File: src/rtl/arch_defs_pkg.sv
// arch_defs_pkg: widths, opcodes and control-state encoding for the accumulator CPU.
package arch_defs_pkg;
  localparam int DATA_WIDTH = 8;
  localparam int ADDR_WIDTH = 8;
  localparam logic [DATA_WIDTH-1:0] OP_NOP  = 8'h00;
  localparam logic [DATA_WIDTH-1:0] OP_LDA  = 8'h10;
  localparam logic [DATA_WIDTH-1:0] OP_LDI  = 8'h11;
  localparam logic [DATA_WIDTH-1:0] OP_STA  = 8'h20;
  localparam logic [DATA_WIDTH-1:0] OP_ADD  = 8'h30;
  localparam logic [DATA_WIDTH-1:0] OP_SUB  = 8'h31;
  localparam logic [DATA_WIDTH-1:0] OP_JMP  = 8'h40;
  localparam logic [DATA_WIDTH-1:0] OP_OUTA = 8'h50;
  localparam logic [DATA_WIDTH-1:0] OP_OUTM = 8'h51;
  localparam logic [DATA_WIDTH-1:0] OP_HLT  = 8'hFF;
  typedef enum logic [2:0] {FETCH, DECODE, OPERAND, MEMREAD, EXECUTE, HALT} state_e;
  function automatic logic reads_mem(input logic [DATA_WIDTH-1:0] op);
    return op inside {OP_LDA, OP_STA, OP_ADD, OP_SUB, OP_OUTM};
  endfunction
  function automatic logic has_operand(input logic [DATA_WIDTH-1:0] op);
    return reads_mem(op) || op == OP_LDI || op == OP_JMP;
  endfunction
endpackage

File: src/rtl/ram.sv
// ram: unified program/data memory, synchronous write and 1-cycle registered read.
module ram
  import arch_defs_pkg::*;
(
  input  logic                  clk_i,
  input  logic                  we_i,
  input  logic [ADDR_WIDTH-1:0] addr_i,
  input  logic [DATA_WIDTH-1:0] wdata_i,
  output logic [DATA_WIDTH-1:0] rdata_o
);
  logic [DATA_WIDTH-1:0] mem [0:(1<<ADDR_WIDTH)-1];
  always_ff @(posedge clk_i) begin
    if (we_i) mem[addr_i] <= wdata_i;
    rdata_o <= mem[addr_i];
  end
  task automatic dump();
    for (int i = 0; i < (1 << ADDR_WIDTH); i++)
      if (mem[i] != '0) $display("mem[%02h] = %02h", i, mem[i]);
  endtask
endmodule

File: src/rtl/register_nbit.sv
// register_nbit: loadable data register with synchronous active-low reset.
module register_nbit
  import arch_defs_pkg::*;
(
  input  logic                  clk_i,
  input  logic                  rst_ni,
  input  logic                  load_i,
  input  logic [DATA_WIDTH-1:0] d_i,
  output logic [DATA_WIDTH-1:0] latched_data
);
  always_ff @(posedge clk_i)
    if (!rst_ni) latched_data <= '0;
    else if (load_i) latched_data <= d_i;
endmodule

File: src/rtl/computer.sv
// computer: multi-cycle accumulator CPU over a unified RAM.
// Optional COMPUTER_TRACE_EN prints PC/opcode/A per EXECUTE and HALT on entry.
module computer
  import arch_defs_pkg::*;
(
  input  logic                  clk,
  input  logic                  reset,
  output logic [DATA_WIDTH-1:0] out_val
);
  state_e                state_q, state_d;
  logic [ADDR_WIDTH-1:0] pc_q, pc_d, addr;
  logic [DATA_WIDTH-1:0] ir_q, ir_d, opr_q, opr_d, rdata, a_val, a_d, out_d;
  logic                  a_ld, out_ld, we, halt, exec;
  ram u_ram (
    .clk_i  (clk),
    .we_i   (we),
    .addr_i (addr),
    .wdata_i(a_val),
    .rdata_o(rdata)
  );
  register_nbit u_register_A (
    .clk_i       (clk),
    .rst_ni      (reset),
    .load_i      (a_ld),
    .d_i         (a_d),
    .latched_data(a_val)
  );
  register_nbit u_register_OUT (
    .clk_i       (clk),
    .rst_ni      (reset),
    .load_i      (out_ld),
    .d_i         (out_d),
    .latched_data(out_val)
  );
  always_ff @(posedge clk)
    if (!reset) begin
      state_q <= FETCH;
      pc_q    <= '0;
      ir_q    <= '0;
      opr_q   <= '0;
    end else begin
      state_q <= state_d;
      pc_q    <= pc_d;
      ir_q    <= ir_d;
      opr_q   <= opr_d;
    end
  // DECODE prefetches the operand byte; MEMREAD/EXECUTE address memory via the operand.
  always_comb begin
    state_d = state_q;
    pc_d    = pc_q;
    ir_d    = ir_q;
    opr_d   = opr_q;
    exec    = state_q == EXECUTE;
    halt    = state_q == HALT;
    addr    = state_q == DECODE ? pc_q + 1'b1
            : (state_q == MEMREAD || exec) ? ADDR_WIDTH'(opr_q) : pc_q;
    case (state_q)
      FETCH:   state_d = DECODE;
      DECODE: begin
        ir_d    = rdata;
        pc_d    = pc_q + 1'b1;
        state_d = has_operand(rdata) ? OPERAND : EXECUTE;
      end
      OPERAND: begin
        opr_d   = rdata;
        pc_d    = pc_q + 1'b1;
        state_d = reads_mem(ir_q) ? MEMREAD : EXECUTE;
      end
      MEMREAD: state_d = EXECUTE;
      EXECUTE: begin
        pc_d    = ir_q == OP_JMP ? ADDR_WIDTH'(opr_q) : pc_q;
        state_d = ir_q == OP_HLT ? HALT : FETCH;
      end
      default: state_d = HALT;
    endcase
    a_ld   = exec && ir_q inside {OP_LDA, OP_LDI, OP_ADD, OP_SUB, OP_OUTM};
    a_d    = ir_q == OP_LDI ? opr_q
           : ir_q == OP_ADD ? a_val + rdata
           : ir_q == OP_SUB ? a_val - rdata : rdata;
    out_ld = exec && ir_q inside {OP_OUTA, OP_OUTM};
    out_d  = ir_q == OP_OUTA ? a_val : rdata;
    we     = reset && exec && ir_q == OP_STA;
  end
`ifdef COMPUTER_TRACE_EN
  always_ff @(posedge clk)
    if (reset) begin
      if (exec) $display("PC=%02h OP=%02h A=%02h", pc_q, ir_q, a_val);
      if (state_d == HALT && !halt) $display("HALT");
    end
`endif
endmodule

File: config.mk
export PLATFORM = ihp-sg13g2
export DESIGN_NAME = computer
export DESIGN_NICKNAME = d
export VERILOG_FILES = /design/src/rtl/arch_defs_pkg.sv /design/src/rtl/ram.sv /design/src/rtl/register_nbit.sv /design/src/rtl/computer.sv
export SDC_FILE = /design/constraint.sdc
export NUM_CORES = 2
export LEC_CHECK = 0
export BUFFER_PORTS_ARGS = -buffer_cell sg13g2_buf_1
export CAP_MARGIN = 0
export CELL_PAD_IN_SITES_DETAIL_PLACEMENT = 0
export CELL_PAD_IN_SITES_GLOBAL_PLACEMENT = 1
export CORE_MARGIN = 20
export CORE_UTILIZATION = 55
export CTS_BUF_LIST = sg13g2_buf_8
export DETAILED_ROUTE_END_ITERATION = 10
export HOLD_SLACK_MARGIN = 0.03
export PLACE_DENSITY_LB_ADDON = 0.1
export SYNTH_ARGS = -nofsm -noshare
export SYNTH_HDL_FRONTEND = slang
export SYNTH_SLANG_ARGS = --single-unit
File: constraint.sdc
create_clock -name clk -period 2.6 [get_ports clk]
set_clock_uncertainty 0.15 [all_clocks]
set_input_delay 0.39 -clock clk [delete_from_list [all_inputs] [get_ports clk]]
set_output_delay 0.39 -clock clk [all_outputs]
set_load 0.005 [all_outputs]
# Word level (Yosys, flattened, before mapping)
# Memories as Yosys holds them, arrays and structs flattened. A register that Yosys moved wholly into a read port is not among the register bits.
# Index checks and enable logic that the tools add are counted.
# classes
addsub,3
eq_ne,21
muxes,14
n_reduce_logical,15
# op_table
op,n
$mux W8,7
$eq A8 B6 Y1 const B,6
$eq A8 B7 Y1 const B,5
$eq A8 B5 Y1 const B,4
$pmux W8 S2,1
$pmux W3 S5,1
$reduce_bool A5 Y1,3
$mux W3,3
$add A8 B1 Y8 const B,1
$add A8 B8 Y8,1
$eq A8 B8 Y1 const B,1
$sub A8 B8 Y8,1
$eq A3 B2 Y1 const B,2
$logic_and A1 B1 Y1,4
$reduce_bool A2 Y1,2
$eq A3 B1 Y1 const B,1
$eq A3 B3 Y1 const B,1
$logic_not A3 Y1,1
$logic_or A1 B1 Y1,3
$mux W1,2
$ne A2 B1 Y1 const B,1
$reduce_and A2 Y1,1
$reduce_or A2 Y1,1
# totals
ff_bits,43
ramBits,2048
in_bits,2
out_inout_bits,8
elab_cells,60
mem_count,1
# memory_table
memory,words,word_bits,read_ports,rd_clocked_by_memory_dff,wr,line,text
u_ram.mem,256,8,1,1,1,ram.sv:11,logic [DATA_WIDTH-1:0] mem [0:(1<<ADDR_WIDTH)-1];

# Longest topological paths before layout
# logic_depth
word_depth,6
depth_mapped,18
ltp_nobuf,10

# By module
# A second synthesis with hierarchy kept.
# hier_totals
hier_cells,6472
area_unflattened_um2,184565.5
# modules_own_cells
module,n_inst,cells_per_inst,area_per_inst_um2
ram,1,5980,177943.2
computer,1,440,5297.8
register_nbit,2,26,662.3

# Least setup slack after synthesis
# OpenSTA, ideal clock, no wires.
# synth_timing
path_type,register to register
startpoint,reg state_q[2]
endpoint,"reg u_ram.rdata_o[4], read port of u_ram.mem"
setup_time_ps,124
t_arrival_ps,2013
required_ps,2326
setup_slack_ps,313
path_stages_with_launch,14
path_buffers,5
synth_period_minus_slack_ps,2287
cell_sequence,dfrbpq_1 > buf_16 > nor2b_2 > buf_8 > mux2_1 > nor4_2 > buf_8 > buf_16 > buf_4 > mux4_1 > a221oi_1 > and4_1 > o21ai_1 > or4_1
# synth_between
elab_chain_len,4
# synth_lines
element,line,text
start: declaration,computer.sv:10,"state_e state_q, state_d;"
start signal: assignment,computer.sv:42,state_q <= state_d;
$eq A3 B2 Y1 or $eq A3 B3 Y1 (tied branches),"computer.sv:56, computer.sv:53",
$logic_or A1 B1 Y1,computer.sv:56,: (state_q == MEMREAD || exec) ? ADDR_WIDTH'(opr_q) : pc_q;
$mux W8,computer.sv:56,
$mux W8 (*),computer.sv:55,addr = state_q == DECODE ? pc_q + 1'b1
end: declaration,ram.sv:9,output logic [DATA_WIDTH-1:0] rdata_o
# Mark *: on every way between the ends. The rest lies on a longest branch, timed or not.
# A chain may end at the register's enable or synchronous reset.

# Worst setup path in the final report
# Ends and elaborated chain as after synthesis.

==> summary.md <==
| Metric | Value |
|---|---|
| GR Overflow Total | `0` |
| Vias in the first global route | `around 75000` |
| Antenna Nets Post-Route | `0` |
| Main synth FF type | `dfrbpq_1` |
| Layout Nets | `~12000` |
| Leak Pwr | `between 8000 and 9000 nW` |
| Num CTS Buffers | `344` |
| CP Launch Type | `flop` |
| Area leader, netlist | `dfrbpq_1` |
| Overall routing resource usage | `approximately 15%` |
| Well tap count | `0` |
| # fillers | `roughly 15000` |
| First-pass GRT wire length | `~640 mm` |
| CTS clk-pin slew, worst paths | `about 0.040 ns` |
| Post-route design area | `~230000 um2` |
| Largest net degree at the start of global routing | `17` |
| Mapped Cells | `slightly above 8000` |
| Max-fanout violation count | `1` |
| Placement Setup Slack | `-0.468 ns` |
| Crit-path max cell delay | `around 0.3 ns` |
| Post-Route Utilization | `~67%` |
| Max-slew violations | `0` |
| Power Total | `roughly 74 mW` |
| Slew of the pin with the lowest slew margin | `0.861 ns` |
| CP cell instances | `buf_8 -> buf_16 -> a21oi_2 -> mux2_1 -> a221oi_1 -> buf_8 -> buf_16 -> buf_16 -> buf_8 -> buf_1 -> buf_1 -> mux2_1 -> mux4_1 -> a221oi_1 -> a21o_1 -> o21ai_1 -> or4_1` |
| Cells on Worst Hold Path | `2` |
| Antenna violations before repair | `5` |
| RD Place Congestion | `just over 0.5` |
| Family with the most delay on the worst path | `compound AO/OA/AOI/OAI gates` |
| Mapped cell area | `188000 um2` |
| Critical path depth | `17` |
| Worst path arrival time | `3.20 ns` |
| Count leader, synth | `dfrbpq_1` |
| RSZ-0062 raised after global routing | `yes` |
| Htree depth | `6` |
| #FFs+latches synth | `between 2000 and 2500` |
| Antenna fix cells | `0` |
| Cell Area, Placed | `roughly 210000 um2` |
| Share of cells above drive strength 1 | `16.4%` |
| Die width | `625 um` |
| Worst Setup Path Type | `reg -> reg` |
| Share of the synthesized area in the top cell type | `a little over half` |
| Max_slew headroom | `65.7%` |
| Final period util | `113%` |
| # setup viols final | `97` |
| Drt initial violations | `approximately 4500` |
| Pwr dens | `around 330 nW/um2` |
| Largest cells by area after synthesis | `dfrbpq_1, mux2_1, mux4_1` |
| Min-Delay Path Class | `reg -> reg` |
| Ys Warns | `1` |
| Status | `finished with violations` |
| Initial core utilization | `~55%` |
| FF-to-FF path depth | `17` |
| Core footprint | `340000 um2` |
| Vert. Die Dim | `625 um` |
| Tmin final | `slightly below 3 ns` |
| Hold_ws | `roughly 0.13 ns` |
| Port Buffer Count | `9` |
| Distinct cells, synth | `42` |
| Area grow syn2layout | `20.8%` |
| Failing checks | `max-fanout violations, negative setup slack` |
| Commonest cells in the netlist | `dfrbpq_1, mux2_1, nand2_1` |
| Wirelength per Cell | `38.3 um` |
| Register area share after synthesis | `54.6%` |
| CTS root buf | `buf_8` |
| I/O pin cnt | `10` |
| Max_cap viols | `0` |
| Drt pass-1 iters | `5` |
| Skew-Pair Late Insertion Delay | `0.53 ns` |
| Final Hold Viols | `0` |
| Max clock buf depth | `4` |
| Slowest-stage cell, CP | `a221oi_1` |
| Avg Vias per Cell | `roughly 6.2` |
| Die Outline Area | `391000 um2` |
| Mean Syn Cell Area | `22.9 um2` |
| Critical Path RT | `between 2 and 3 ns` |
| WL final | `about 460 mm` |
| Crit path buffers/inverters | `8` |
| CTS tree | `done` |
| Crit. End Element | `flop` |
| Vias | `approximately 74000` |
| FP Rows | `between 150 and 200` |
| Max Fclk | `0.341 GHz` |
| Crit-path max FO | `6` |
| DRC | `0` |
| Post-DP HPWL | `about 360 mm` |
| Clock net sink count | `between 2000 and 2500` |
| Setup ws final | `-0.333 ns` |
| Peak VDD IR | `between 9 and 10 mV` |
-- power breakdown --
part | internal [mW] | switching [mW]
Sequential | 43.8 | 0.227
Combinational | 6.16 | 4.90
Clock | 10.4 | 8.59
Total | 60.3 | 13.7
-- sequential cells by signal (all words and copies together), names as in the netlist --
signal	flops
ir_q	8
opr_q	8
pc_q	8
state_q	3
u_ram.mem	2048
u_ram.rdata_o	8
u_register_A.latched_data	8
u_register_OUT.latched_data	8
-- worst reg2reg max path, stage by stage, from the launching register on --
cell	delay, ns
dfrbpq_2	0.20
buf_8	0.09
buf_16	0.07
a21oi_2	0.03
mux2_1	0.12
a221oi_1	0.30
buf_8	0.19
buf_16	0.09
buf_16	0.07
buf_8	0.09
buf_1	0.13
buf_1	0.14
mux2_1	0.18
mux4_1	0.19
a221oi_1	0.20
a21o_1	0.29
o21ai_1	0.09
or4_1	0.21
-- area by class of cell --
| type | count | area (um2) | area share, % |
|---|---|---|---|
| Clock inverter | 2 | 16.3 | 0.00718 |
| Clock buffer | 365 | 8610 | 3.78 |
| Timing Repair Buffer | 2139 | 29700 | 13.1 |
| Sequential cell | 2099 | 103000 | 45.2 |
| Multi-Input combinational cell | 5197 | 70900 | 31.2 |
| Tie cell | 2099 | 15200 | 6.70 |
| Inverter | 34 | 189 | 0.0830 |
-- cell families (layout without fill, tap and decap cells) --
| group | Yosys count | in the layout | share of synthesized area [%] |
|---|---|---|---|
| xor+xnor | 16 | 16 | 0.123 |
| other cells | 1 | 2099 | 0.00385 |
| simple gates | 2153 | 2153 | 9.57 |
| mux | 1757 | 1757 | 21.5 |
| flops | 2099 | 2099 | 54.6 |
| buf+inv | 921 | 2540 | 7.91 |
| compound gates | 1271 | 1271 | 6.34 |
-- timing repair --
item                                    CTS  global route
pin swaps                                59            94
hold buffers                              1             0
setup buffers                            65            74
endpoints found under the hold margin    10             0
setup endpoints to repair              1752          1863
resized for setup                       150           237
-- per-layer routing --
metal	part of all wire (%)	routed length (um)	track usage, %	vias to the layer above
Metal5	0.19	871	0.0431	-
Metal4	5.0	22700	0.730	49
Metal3	46	208000	24.5	2305
Metal2	49	225000	34.1	35100
Metal1	-	-	-	36600
-- path summary, 6_finish.rpt --
| path | from | endpoint | slack [ns] |
|---|---|---|---|
| worst min register to register | u_ram.mem[154][0] | u_ram.mem[154][0] | 0.13 |
| worst min-delay path | u_ram.mem[154][0] | u_ram.mem[154][0] | 0.13 |
| worst max register to register | state_q[2] | u_ram.rdata_o[4] | -0.33 |
| worst max-delay path | state_q[2] | u_ram.rdata_o[4] | -0.33 |
-- layout by cell type (no fill, tap or decap), types with 11 or more instances in the layout --
cell / Yosys / layout
nor2_1: 100 / 83
xnor2_1: 11 / 11
dfrbpq_1: 2099 / 2094
tiehi: 1 / 2099
buf_4: 179 / 371
nand4_1: 99 / 99
mux2_1: 1328 / 1321
nand2_1: 1310 / 1293
buf_1: 278 / 904
a21o_1: 16 / 16
buf_8: 369 / 836
a22oi_1: 66 / 66
nor3_1: 36 / 31
nor2b_1: 27 / 26
nand3_1: 142 / 142
nand2b_1: 25 / 23
a221oi_1: 42 / 42
o21ai_1: 1083 / 1083
mux4_1: 429 / 429
inv_1: 32 / 33
a21oi_1: 62 / 57
and2_1: 55 / 47
buf_16: 23 / 85
nor4_1: 15 / 15
and4_1: 15 / 15
nand2_2: 252 / 269
nor2_2: 13 / 30
buf_2: 38 / 307
-- per-stage QoR --
step | std cells | TNS (ns)
after floorplan | 10300 | 0
after global placement | 11400 | -131.65
after detailed placement | 11400 | -163.57
after CTS | 11900 | -2.60
after global routing | 11900 | -74.03
final | 11900 | -3.68
(Power assumes the default switching activity.)
